<file path="src/rtl/lsm_readout_classifier.sv">
// Readout classifier for the LSM reservoir.
// It counts the spikes on the two output-neuron lines over a fixed window and
// registers a class decision together with a one-cycle valid pulse. During
// training windows it also drives the reservoir teacher controls from the
// label that was latched when the window started.
module lsm_readout_classifier #(
    parameter int unsigned WINDOW_LEN = 950000,
    parameter int unsigned TMR_W      = 20,
    parameter int unsigned CNT_W      = 16
) (
    input  logic             clock,
    input  logic             reset,
    input  logic             enable,
    input  logic             train,
    input  logic             label,
    input  logic             spike_out1,
    input  logic             spike_out2,
    output logic [CNT_W-1:0] count1,
    output logic [CNT_W-1:0] count2,
    output logic             decision,
    output logic             tie,
    output logic             hit,
    output logic             decision_valid,
    output logic             busy,
    output logic             ST1,
    output logic             ST2,
    output logic             CT1,
    output logic             CT2
);

    typedef enum logic [1:0] {
        S_IDLE   = 2'd0,
        S_COUNT  = 2'd1,
        S_DECIDE = 2'd2
    } state_t;

    // Timer value at which the final sample of a window is taken.
    localparam logic [TMR_W-1:0] TMR_LAST = TMR_W'(WINDOW_LEN - 1);
    localparam logic [CNT_W-1:0] CNT_MAX  = {CNT_W{1'b1}};

    // Saturating increment: the accumulator sticks at all-ones instead of wrapping.
    function automatic logic [CNT_W-1:0] sat_inc(input logic [CNT_W-1:0] v, input logic inc);
        if (inc && (v != CNT_MAX)) begin
            return v + CNT_W'(1'b1);
        end else begin
            return v;
        end
    endfunction

    state_t            state_r;
    state_t            state_next_s;
    logic              start_s;
    logic              sample_s;
    logic              decide_s;
    logic              train_next_s;
    logic              label_next_s;
    logic              teach_on_s;

    logic [TMR_W-1:0]  timer_r;
    logic [CNT_W-1:0]  acc1_r;
    logic [CNT_W-1:0]  acc2_r;
    logic              train_l_r;
    logic              label_l_r;
    logic [CNT_W-1:0]  count1_r;
    logic [CNT_W-1:0]  count2_r;
    logic              decision_r;
    logic              tie_r;
    logic              hit_r;
    logic              valid_r;
    logic              busy_r;
    logic              st1_r;
    logic              st2_r;
    logic              ct1_r;
    logic              ct2_r;

    // State register.
    always_ff @(posedge clock) begin
        if (reset) begin
            state_r <= S_IDLE;
        end else begin
            state_r <= state_next_s;
        end
    end

    // Next-state logic: a started window always runs to completion.
    always_comb begin
        state_next_s = S_IDLE;
        case (state_r)
            S_IDLE: begin
                if (enable) begin
                    state_next_s = S_COUNT;
                end else begin
                    state_next_s = S_IDLE;
                end
            end
            S_COUNT: begin
                if (timer_r == TMR_LAST) begin
                    state_next_s = S_DECIDE;
                end else begin
                    state_next_s = S_COUNT;
                end
            end
            S_DECIDE: begin
                if (enable) begin
                    state_next_s = S_COUNT;
                end else begin
                    state_next_s = S_IDLE;
                end
            end
            default: state_next_s = S_IDLE;
        endcase
    end

    // Control strobes decoded from the current state.
    always_comb begin
        start_s  = 1'b0;
        sample_s = 1'b0;
        decide_s = 1'b0;
        case (state_r)
            S_IDLE:   start_s = enable;
            S_COUNT:  sample_s = 1'b1;
            S_DECIDE: begin
                decide_s = 1'b1;
                start_s  = enable;
            end
            default: begin
                start_s  = 1'b0;
                sample_s = 1'b0;
                decide_s = 1'b0;
            end
        endcase
    end

    // Train/label values that will be in force next cycle, used to register
    // the teacher outputs so they line up with the COUNT state.
    always_comb begin
        if (start_s) begin
            train_next_s = train;
            label_next_s = label;
        end else begin
            train_next_s = train_l_r;
            label_next_s = label_l_r;
        end
        teach_on_s = (state_next_s == S_COUNT) && train_next_s;
    end

    // Window timer, spike accumulators and latched window attributes.
    always_ff @(posedge clock) begin
        if (reset) begin
            timer_r   <= '0;
            acc1_r    <= '0;
            acc2_r    <= '0;
            train_l_r <= 1'b0;
            label_l_r <= 1'b0;
        end else if (start_s) begin
            timer_r   <= '0;
            acc1_r    <= '0;
            acc2_r    <= '0;
            train_l_r <= train;
            label_l_r <= label;
        end else if (sample_s) begin
            timer_r   <= timer_r + TMR_W'(1'b1);
            acc1_r    <= sat_inc(acc1_r, spike_out1);
            acc2_r    <= sat_inc(acc2_r, spike_out2);
        end else begin
            timer_r   <= timer_r;
            acc1_r    <= acc1_r;
            acc2_r    <= acc2_r;
        end
    end

    // Result registers, updated only when leaving DECIDE.
    always_ff @(posedge clock) begin
        if (reset) begin
            count1_r   <= '0;
            count2_r   <= '0;
            decision_r <= 1'b0;
            tie_r      <= 1'b0;
            hit_r      <= 1'b0;
            valid_r    <= 1'b0;
        end else begin
            valid_r <= decide_s;
            if (decide_s) begin
                count1_r   <= acc1_r;
                count2_r   <= acc2_r;
                decision_r <= (acc2_r > acc1_r);
                tie_r      <= (acc1_r == acc2_r);
                hit_r      <= train_l_r && (acc1_r != acc2_r) && ((acc2_r > acc1_r) == label_l_r);
            end else begin
                count1_r   <= count1_r;
                count2_r   <= count2_r;
                decision_r <= decision_r;
                tie_r      <= tie_r;
                hit_r      <= hit_r;
            end
        end
    end

    // Busy flag and teacher controls, registered from the upcoming state.
    always_ff @(posedge clock) begin
        if (reset) begin
            busy_r <= 1'b0;
            st1_r  <= 1'b0;
            st2_r  <= 1'b0;
            ct1_r  <= 1'b0;
            ct2_r  <= 1'b0;
        end else begin
            busy_r <= (state_next_s != S_IDLE);
            st1_r  <= teach_on_s && !label_next_s;
            st2_r  <= teach_on_s && label_next_s;
            ct1_r  <= teach_on_s;
            ct2_r  <= teach_on_s;
        end
    end

    assign count1         = count1_r;
    assign count2         = count2_r;
    assign decision       = decision_r;
    assign tie            = tie_r;
    assign hit            = hit_r;
    assign decision_valid = valid_r;
    assign busy           = busy_r;
    assign ST1            = st1_r;
    assign ST2            = st2_r;
    assign CT1            = ct1_r;
    assign CT2            = ct2_r;

endmodule

</file>
<file path="config.mk">
export PLATFORM = ihp-sg13g2
export DESIGN_NAME = lsm_readout_classifier
export DESIGN_NICKNAME = d
export VERILOG_FILES = /design/src/rtl/lsm_readout_classifier.sv
export SDC_FILE = /design/constraint.sdc
export NUM_CORES = 1
export LEC_CHECK = 0
export BUFFER_PORTS_ARGS = -buffer_cell sg13g2_buf_2
export CAP_MARGIN = 15
export CORE_MARGIN = 18
export CORE_UTILIZATION = 50
export DETAILED_ROUTE_END_ITERATION = 10
export GPL_TIMING_DRIVEN = 0
export PLACE_DENSITY = 0.71
export SLEW_MARGIN = 20
export SYNTH_ARGS = -nofsm -noshare
export SYNTH_HDL_FRONTEND = slang
export SYNTH_SLANG_ARGS = --single-unit
</file>
<file path="constraint.sdc">
create_clock -name clock -period 1.9 [get_ports clock]
set_clock_uncertainty 0.15 [all_clocks]
set_input_delay 0.19 -clock clock [delete_from_list [all_inputs] [get_ports clock]]
set_output_delay 0.19 -clock clock [all_outputs]
set_load 0.03 [all_outputs]
</file>
==> results.yml, run 1 <==
timing:
  timing.final.setup_violations: 0
  setup_slack_ps: 167
  maxSlewViolCount: 0
  timing.fmax_mhz: 577
  fanout_violations: 1
  total_negative_setup_slack_ps: 0
  final_min_period_over_clock_period_pct: 91.2
  worst_slew_margin_rel_pct: 88.5
  setup_repair_after_global_routing_missed_its_margin: "no"
  finalHoldViolCount: 0
  timing.final.crit_period_ps: 1730
  finalHoldWorstSlack_ps: 19.6
  timing_worst_slew_pin_value_ps: 289
layout:
  antennaDiodeCount: 0
  drive_above_1_share_pct: 13.5
  fillerInstances: 953
  syn_to_final_growth_pct: 19.1
  postLayoutCellArea_um2: 10600
  final_util_pct: 60.3
  layout_common_cells: "96 x sg13g2_dfrbpq_1, 96 x sg13g2_tiehi, 86 x sg13g2_nand2_1, 67 x sg13g2_nor2_1, 54 x sg13g2_buf_2"
  layoutNonFillerInstCount: 710
  final_net_count: 719
worst_setup_path:
  timing_worst_setup_path_type: "flip-flop to flip-flop"
  cp_num_buf_inv: 3
  cp-end-kind: "flip-flop"
  crit_path_launch_type: "flip-flop"
  critical_path_peak_fanout: 8
  reg2reg_from: "acc2_r[6]"
  critical_path_required_ps: 1960
  timing.critical_path.slowest_cell_delay_ps: 230
  standard_cell_with_the_maximum_stage_delay_on_the_critical_path: "sg13g2_nor3_1"
  critical_path_cell_by_cell: "buf_8 > buf_1 > nand4_1 > nor3_1 > a21oi_2 > and3_1 > buf_2 > and3_1 > xnor2_1 > nor2_1"
  worst_setup_path_startpoint: "acc2_r[6]"
  timing.critical_path.mode_cell: "sg13g2_and3_1"
  r2r_setup_slack_ps: 170
  critical_path.top_delay_family: "simple AND/OR/NAND/NOR gates"
  timing.critical_path.arrival_ps: 1790
global_route:
  global_route_wire_length_before_repair_um: 24600
  grt_overflow: 0
  first_global_vias: 3908
  grt_usage_pct: 7.44
  grt_start_max_net_pins: 17
  number_of_antenna_violations_at_the_first_check_in_global_routing: 0
drt:
  firstDrtPassIters: 4
  wl_metal2_um: 8370
  detail_route.vias_per_cell: 5.39
  metal4WireLength_um: 693
  detail_route.wirelength_um: 15200
  ant_nets: 0
  detailroute.wirelength.metal3_um: 6130
  drt-wirelength-per-cell_um: 21.4
  drc_errors: 0
  drt_first_iter_violations: 185
  dr_total_vias: 3828
  highest_metal_layer_with_signal_wires: "Metal4"
power_and_ir_drop:
  power_consumption_mw: 4.00
  power_per_cell_area_nw_per_um2: 377
  cellLeakagePower_nw: 481
  vdd_drop_max_mv: 7.21
clocking:
  cts.htree.levels: 4
  worstSkewPairLatency_ps: 330
  clkTransAtPathRegs_ps: 40
  cts_tree: "done"
  ctsRootBufferMaster: "sg13g2_buf_4"
  clkSinkCount: 96
  tritoncts.num_buffers: 17
  max_clock_buf_depth: 2
hold_path:
  timing.hold.worst.class: "input port to flip-flop"
  min_from: "spike_out2"
logic_synthesis:
  synth_seq_cells: 96
  post_synth_num_cell_types: 34
  syn_avg_cell_area_um2: 16.8
  synth_top_flop_cell: "sg13g2_dfrbpq_1"
  synth-seq-area-share_pct: 52.8
  postSynthCellCount: 529
  yosys_warnings: 1
  cell_area_after_synthesis_um2: 8910
placement:
  detailed_place.area_um2: 10100
  dpl.hpwl_um: 12100
  dpl.cell_count: 688
  buffer_ports.inserted: 46
  preCtsSetupSlack_ps: 84.9
  gp_routability_congestion: 0.442
floorplanning:
  num_tap_cells: 0
  die_width_um: 169
  initial_core_util_pct: 50.6
  core-area_um2: 17600
  die-area_um2: 28700
  die_height_um: 169
  num_io_pins: 48
  rows: 35
run_status:
  outcome: "finished, violations left"
  failed_checks: "max-fanout violations"
job:
  maximum_capacitance_violations: 0
repair_timing:
item,CTS,global route
endpoints found under the setup margin,0,7
setup buffers,0,2
gates resized for setup,0,2
hold buffers,3,0
hold endpoints to repair,3,0
registers in the layout, summed over array words and instances (netlist names), 2 cells and up:
| register | count |
|---|---|
| count1 | 16 |
| count2 | 16 |
| state_r | 2 |
| acc1_r | 16 |
| timer_r | 20 |
| acc2_r | 16 |
worst paths after layout:
path / endpoint / depth (start not counted)
setup reg to reg: acc2_r[4] / 10
hold / removal: acc2_r[0] / 5
hold reg to reg: count1[14] / 2
setup / recovery: acc2_r[4] / 10
worst min-delay path: stages:
cell and delay (ps):
sg13g2_buf_2 70, sg13g2_nand2_2 50, sg13g2_a21oi_2 60, sg13g2_xnor2_1 80
sg13g2_nor2_1 30
area by class of cell:
| cell class | count | area, um^2 | area share [%] |
|---|---|---|---|
| multi-input combinational | 374 | 3600 | 33.9 |
| inverter | 13 | 70.8 | 0.667 |
| timing repair buffer | 69 | 613 | 5.78 |
| clock buffer | 17 | 392 | 3.69 |
| tie | 96 | 697 | 6.57 |
| sequential | 96 | 4700 | 44.3 |
| buffer | 45 | 537 | 5.06 |
cells by family (layout without fill, tap and decap cells):
kind of cell / Yosys count / count (layout) / synth area share (%)
flip-flops: 96 / 96 / 52.8
XOR/XNOR: 56 / 56 / 9.13
other: 1 / 96 / 0.0815
buffers and inverters: 58 / 144 / 6.82
multiplexers: 2 / 2 / 0.407
AO/OA/AOI/OAI: 61 / 61 / 6.48
AND/OR/NAND/NOR: 255 / 255 / 24.3
cells in the mapped netlist, types with 3 or more instances:
master            n  area [um^2]
sg13g2_a21oi_1   40          363
sg13g2_and2_1     8         72.6
sg13g2_and3_1     3         38.1
sg13g2_and4_1     6         87.1
sg13g2_buf_1     22          160
sg13g2_buf_2      7         63.5
sg13g2_buf_4      7          102
sg13g2_buf_8      9          212
sg13g2_dfrbpq_1  96         4700
sg13g2_inv_1     13         70.8
sg13g2_nand2_1   86          624
sg13g2_nand2b_1  16          145
sg13g2_nand3_1   14          127
sg13g2_nand4_1   14          152
sg13g2_nor2_1    67          486
sg13g2_nor2b_1   14          127
sg13g2_nor3_1    12          109
sg13g2_nor4_1     4         43.5
sg13g2_o21ai_1   15          136
sg13g2_xnor2_1   33          479
sg13g2_xor2_1    23          334
routing by layer:
metal | track usage [%] | vias to the layer above
Metal5 | 0 | -
Metal1 | - | 2060
Metal3 | 10.8 | 90
Metal4 | 0.303 | 0
Metal2 | 19.8 | 1678
report_power, final:
| part | total (mW) | switching (mW) | internal, mW |
|---|---|---|---|
| Combinational | 0.114 | 0.0764 | 0.0372 |
| Clock | 1.14 | 0.502 | 0.635 |
| Sequential | 2.75 | 0.00485 | 2.74 |
| Total | 4.00 | 0.583 | 3.42 |
No activity file was read; power rests on OpenSTA's default activity.
==> inputs of run 2 (changes only) <==
--- a/config.mk
+++ b/config.mk
@@ -9,6 +9,7 @@
 export CAP_MARGIN = 15
 export CORE_MARGIN = 18
 export CORE_UTILIZATION = 50
+export CTS_BUF_LIST = sg13g2_buf_8
 export DETAILED_ROUTE_END_ITERATION = 10
 export GPL_TIMING_DRIVEN = 0
 export PLACE_DENSITY = 0.71
==> run 2 against run 1 <==
- the run still ends with max-fanout violations unresolved
- utilization fell by 0.13 points
- worst hold slack improved by 26 ps
- setup slack got worse by 2.2 ps
- cell area fell by 0.22%
- register-to-register slack barely moved
- clock power barely moved
- die area did not move
- largest cell class unchanged
- highest routed layer unchanged
==> results.yml, run 2 (synthesized netlist as in run 1, its figures left out) <==
layout:
  layout_common_cells: "96 x sg13g2_dfrbpq_1, 96 x sg13g2_tiehi, 86 x sg13g2_nand2_1, 67 x sg13g2_nor2_1, 54 x sg13g2_buf_2"
  antennaDiodeCount: 0
  final_net_count: 717
  top_register_by_number_of_flip_flops: "timer_r"
  drive_above_1_share_pct: 13.6
  syn_to_final_growth_pct: 18.9
  flip_flop_count_of_the_largest_register_after_layout: 20
clocking:
  clkTransAtPathRegs_ps: 30
  cts_tree: "done"
  ctsRootBufferMaster: "sg13g2_buf_8"
  worstSkewPairLatency_ps: 230
  max_clock_buf_depth: 2
  tritoncts.num_buffers: 17
  cts.htree.levels: 4
  clkSinkCount: 96
worst_setup_path:
  r2r.worst_path.cells: 10
  worst_setup_path_startpoint: "acc2_r[6]"
  crit_path_end: "acc2_r[4]"
  critical_path_cell_by_cell: "buf_8 > buf_1 > nand4_1 > nor3_1 > a21oi_2 > and3_1 > buf_2 > and3_1 > xnor2_1 > nor2_1"
  critical_path_peak_fanout: 8
  timing.critical_path.slowest_cell_delay_ps: 230
  timing.critical_path.arrival_ps: 1690
  timing.rr.end: "acc2_r[4]"
  timing_worst_setup_path_type: "flip-flop to flip-flop"
  r2r_setup_slack_ps: 160
  crit_path_launch_type: "flip-flop"
  reg2reg_from: "acc2_r[6]"
  critical_path_required_ps: 1850
  timing.critical_path.mode_cell: "sg13g2_and3_1"
  cp-end-kind: "flip-flop"
  standard_cell_with_the_maximum_stage_delay_on_the_critical_path: "sg13g2_nor3_1"
floorplanning:
  die_height_um: 169
  die_width_um: 169
  core-area_um2: 17600
  die-area_um2: 28700
  num_io_pins: 48
  rows: 35
  num_tap_cells: 0
  initial_core_util_pct: 50.6
timing:
  timing.final.setup_violations: 0
  setup_slack_ps: 164
  timing_worst_slew_pin_value_ps: 286
  fanout_violations: 1
  timing.fmax_mhz: 576
  maxSlewViolCount: 0
  finalHoldViolCount: 0
  final_min_period_over_clock_period_pct: 91.3
  timing.final.crit_period_ps: 1740
  setup_repair_after_global_routing_missed_its_margin: "no"
  total_negative_setup_slack_ps: 0
  worst_slew_margin_rel_pct: 88.6
global_route:
  grt_overflow: 0
  grt_usage_pct: 7.45
  number_of_antenna_violations_at_the_first_check_in_global_routing: 0
  first_global_vias: 3898
  global_route_wire_length_before_repair_um: 24600
  grt_start_max_net_pins: 17
placement:
  buffer_ports.inserted: 46
  gp_routability_congestion: 0.442
  preCtsSetupSlack_ps: 84.9
  dpl.hpwl_um: 12100
drt:
  detail_route.vias_per_cell: 5.41
  drt_first_iter_violations: 168
  firstDrtPassIters: 4
  detail_route.wirelength_um: 15300
  dr_total_vias: 3830
  drt-wirelength-per-cell_um: 21.5
  ant_nets: 0
  drc_errors: 0
run_status:
  outcome: "finished, violations left"
  failed_checks: "max-fanout violations"
hold_path:
  timing.hold.worst.class: "input port to flip-flop"
  min_from: "reset"
power_and_ir_drop:
  cellLeakagePower_nw: 482
  power_per_cell_area_nw_per_um2: 379
  vdd_drop_max_mv: 7.22
job:
  maximum_capacitance_violations: 0
## run 2: changes by cell type in the layout (fill, tap and decap cells not counted)
cell                  before  now
sg13g2_buf_4               8    7
sg13g2_buf_8              25   26
sg13g2_dlygate4sd3_1       3    1
## run 2: critical path, delay by kind of cell, from the launching register on
family | cells | cell delay, ps
simple gates | 5 | 690
buf+inv | 3 | 350
flops | 1 | 190
compound gates | 1 | 160
xor+xnor | 1 | 90
## run 2: report_power, final
| group | switching [mW] | internal (mW) | total, mW |
|---|---|---|---|
| Combinational | 0.0763 | 0.0348 | 0.111 |
| Clock | 0.501 | 0.652 | 1.15 |
| Sequential | 0.00477 | 2.75 | 2.75 |
| Total | 0.582 | 3.43 | 4.02 |
## run 2: timing repair
action | 4_1_cts | 5_1_grt
hold buffers | 1 | 0
endpoints found under the hold margin | 1 | 0
endpoints found under the setup margin | 0 | 7
resized for setup | 0 | 2
setup buffers | 0 | 2
## run 2: how the worst min path moves through the flow
stage | slack, ps | cells after the start | end
2_1_floorplan | 130 | 2 | count1[0]
3_3_place_gp | 140 | 2 | count1[1]
3_5_place_dp | 140 | 2 | count1[14]
4_1_cts | 30 | 2 | train_l_r
5_1_grt | 40 | 2 | train_l_r
6_report | 50 | 2 | train_l_r
## run 2: area by class of cell
| class | instances | area (um^2) |
|---|---|---|
| fillers | 955 | 7000 |
| flip-flops and latches | 96 | 4700 |
| multi-input cells | 374 | 3600 |
| tie cells | 96 | 697 |
| repair buffers | 67 | 581 |
| plain buffers | 45 | 537 |
| clock buffers | 17 | 401 |
| inverters | 13 | 70.8 |
## run 2: layer usage
layer	share of wire (%)	wire length, um	global-route usage, %
Metal5	0	0	0
Metal4	3.7	557	0.303
Metal3	40	6170	10.8
Metal2	56	8530	19.9
## run 2: metrics by stage
stage | hold slack [ps] | cells | power (mW) | utilization [%] | instance area (um^2)
floorplan | 132 | 624 | 2.85 | - | 9600
global placement | 136 | 670 | 2.88 | 56.9 | 10000
detailed placement | 137 | 688 | 2.89 | 57.7 | 10100
CTS | 27.1 | 706 | 4.04 | 60.0 | 10600
global route | 42.5 | 708 | 4.12 | 60.2 | 10600
finish | 45.5 | 708 | 4.02 | 60.2 | 10600
==> inputs of run 3 (changes only) <==
--- a/config.mk
+++ b/config.mk
@@ -8,11 +8,10 @@
 export BUFFER_PORTS_ARGS = -buffer_cell sg13g2_buf_2
 export CAP_MARGIN = 15
 export CORE_MARGIN = 18
-export CORE_UTILIZATION = 50
-export CTS_BUF_LIST = sg13g2_buf_8
+export CORE_UTILIZATION = 44
+export CTS_BUF_LIST = sg13g2_buf_16
 export DETAILED_ROUTE_END_ITERATION = 10
 export GPL_TIMING_DRIVEN = 0
-export PLACE_DENSITY = 0.71
 export SLEW_MARGIN = 20
 export SYNTH_ARGS = -nofsm -noshare
 export SYNTH_HDL_FRONTEND = slang
==> run 3 against run 2 <==
- the flow still finishes with violations (max-fanout violations)
- utilization down 5.0 points
- maximum frequency shrank 1.2%
- worst hold slack improved by 6.8 ps
- clock power increased by 63%
- highest routed layer unchanged
- critical endpoint is now acc1_r[13]
- setup slack worse by 22 ps
- clock-buffer cell count did not move
==> results.yml, run 3 (synthesized netlist as in run 1, its figures left out) <==
run_status:
  outcome: "finished, violations left"
  failed_checks: "max-fanout violations"
power_and_ir_drop:
  clock_power_share_pct: 39.6
  cellLeakagePower_nw: 610
  intPower_mw: 4.08
  switching_share_pct: 14.2
  share_comb_of_total_power_pct: 2.4
  p_sw_mw: 0.672
  power_consumption_mw: 4.75
  vdd_drop_max_mv: 9.20
  pwr-share-seq_pct: 58.1
  power_per_cell_area_nw_per_um2: 434
worst_setup_path:
  r2r.worst_path.cells: 9
  timing.critical_path.arrival_ps: 1700
  timing.rr.end: "acc1_r[13]"
  crit_path_end: "acc1_r[13]"
  critical_path_cell_by_cell: "buf_8 > buf_1 > and4_1 > nand4_1 > o21ai_1 > nor3_2 > nand2_2 > xor2_1 > nor2_1"
  r2r_setup_slack_ps: 140
  crit_path_launch_type: "flip-flop"
  reg2reg_from: "acc1_r[5]"
  critical_path_peak_fanout: 8
  critical_path_required_ps: 1850
  worst_setup_path_startpoint: "acc1_r[5]"
  timing.critical_path.slowest_cell_delay_ps: 330
  cp-end-kind: "flip-flop"
  timing_worst_setup_path_type: "flip-flop to flip-flop"
  standard_cell_with_the_maximum_stage_delay_on_the_critical_path: "sg13g2_o21ai_1"
drt:
  drt_first_iter_violations: 195
  detailroute.wirelength.metal3_um: 6410
  detail_route.wirelength_um: 15800
  wl_metal2_um: 8870
  firstDrtPassIters: 4
  drt-wirelength-per-cell_um: 22.4
  dr_total_vias: 3831
  drc_errors: 0
  metal4WireLength_um: 525
  ant_nets: 0
  detail_route.vias_per_cell: 5.42
timing:
  fanout_violations: 1
  timing_worst_slew_pin_value_ps: 321
  total_negative_setup_slack_ps: 0
  timing.final.crit_period_ps: 1760
  timing.fmax_mhz: 569
  worst_slew_margin_rel_pct: 87.2
  timing.final.setup_violations: 0
  maxSlewViolCount: 0
  final_min_period_over_clock_period_pct: 92.5
  setup_repair_after_global_routing_missed_its_margin: "no"
  finalHoldViolCount: 0
clocking:
  clkTransAtPathRegs_ps: 20
  cts.htree.levels: 4
  cts_tree: "done"
  ctsRootBufferMaster: "sg13g2_buf_16"
  clkSinkCount: 96
  worstSkewPairLatency_ps: 220
  max_clock_buf_depth: 2
  tritoncts.num_buffers: 17
placement:
  gp_routability_congestion: 0.448
  dpl.cell_count: 688
  dpl.hpwl_um: 12600
  buffer_ports.inserted: 46
layout:
  flip_flop_count_of_the_largest_register_after_layout: 20
  layoutNonFillerInstCount: 707
  final_net_count: 716
  final_util_pct: 55.2
  syn_to_final_growth_pct: 22.8
  drive_above_1_share_pct: 13.4
  layout_common_cells: "96 x sg13g2_dfrbpq_1, 96 x sg13g2_tiehi, 86 x sg13g2_nand2_1, 67 x sg13g2_nor2_1, 54 x sg13g2_buf_2"
  top_register_by_number_of_flip_flops: "timer_r"
  antennaDiodeCount: 0
floorplanning:
  num_io_pins: 48
  rows: 37
  die-area_um2: 31800
  core-area_um2: 19800
  die_width_um: 178
  num_tap_cells: 0
  initial_core_util_pct: 45.0
  die_height_um: 178
job:
  maximum_capacitance_violations: 0
global_route:
  grt_overflow: 0
  first_global_vias: 3919
  grt_start_max_net_pins: 17
  global_route_wire_length_before_repair_um: 25200
  grt_usage_pct: 7.09
  number_of_antenna_violations_at_the_first_check_in_global_routing: 0
hold_path:
  timing.hold.worst.class: "input port to flip-flop"
[run 3: layout make-up]
| type | instances | area, um^2 |
|---|---|---|
| inverter | 13 | 70.8 |
| clock buffer | 17 | 771 |
| buffer | 45 | 537 |
| timing repair buffer | 66 | 573 |
| multi-input combinational | 374 | 3590 |
| tie | 96 | 697 |
| sequential | 96 | 4700 |
| fill | 1095 | 8860 |
[run 3: power by group through the flow]
| stage | combinational [mW] | sequential (mW) | clock, mW |
|---|---|---|---|
| after floorplan | 0.0714 | 2.78 | 0 |
| after global placement | 0.0995 | 2.78 | 0 |
| after detailed placement | 0.107 | 2.78 | 0 |
| after CTS | 0.109 | 2.76 | 1.91 |
| after global routing | 0.126 | 2.76 | 1.99 |
| final | 0.112 | 2.76 | 1.88 |
[run 3: per-stage QoR]
stage | instance area, um^2 | hold WS [ps] | setup slack, ps
finish | 10900 | 52.3 | 143
global route | 10900 | 22.4 | 10.9
CTS | 10900 | 25.0 | 42.2
detailed placement | 10100 | 140 | 71.9
global placement | 10000 | 137 | 311
floorplan | 9600 | 132 | 447
[run 3: worst max-delay path: cells and delay by family (launching register included)]
| family | cells | cell delay [ps] |
|---|---|---|
| buf+inv | 2 | 230 |
| compound gates | 1 | 330 |
| xor+xnor | 1 | 110 |
| flops | 1 | 180 |
| simple gates | 5 | 640 |
[run 3: per-layer routing]
layer   track usage (%)  vias to the layer above  share of wire [%]
Metal2             18.6                     1684                 56
Metal5                0                        -                  0
Metal3             10.3                       85                 41
Metal1                -                     2062                  -
Metal4            0.385                        0                3.3
[run 3: what timing repair did]
action,CTS,global route
setup buffers,0,1
hold endpoints to repair,1,0
gates resized for setup,0,1
hold buffers,1,0
endpoints found under the setup margin,0,6
[run 3: how the worst min path moves through the flow]
| stage | from | endpoint | slack [ps] | depth (start not counted) |
|---|---|---|---|---|
| 2_1_floorplan | acc1_r[0] | count1[0] | 130 | 2 |
| 3_3_place_gp | count1[1] | count1[1] | 140 | 2 |
| 3_5_place_dp | count2[14] | count2[14] | 140 | 2 |
| 4_1_cts | label | ST1 | 30 | 3 |
| 5_1_grt | label | ST1 | 20 | 3 |
| 6_report | label | ST1 | 50 | 3 |
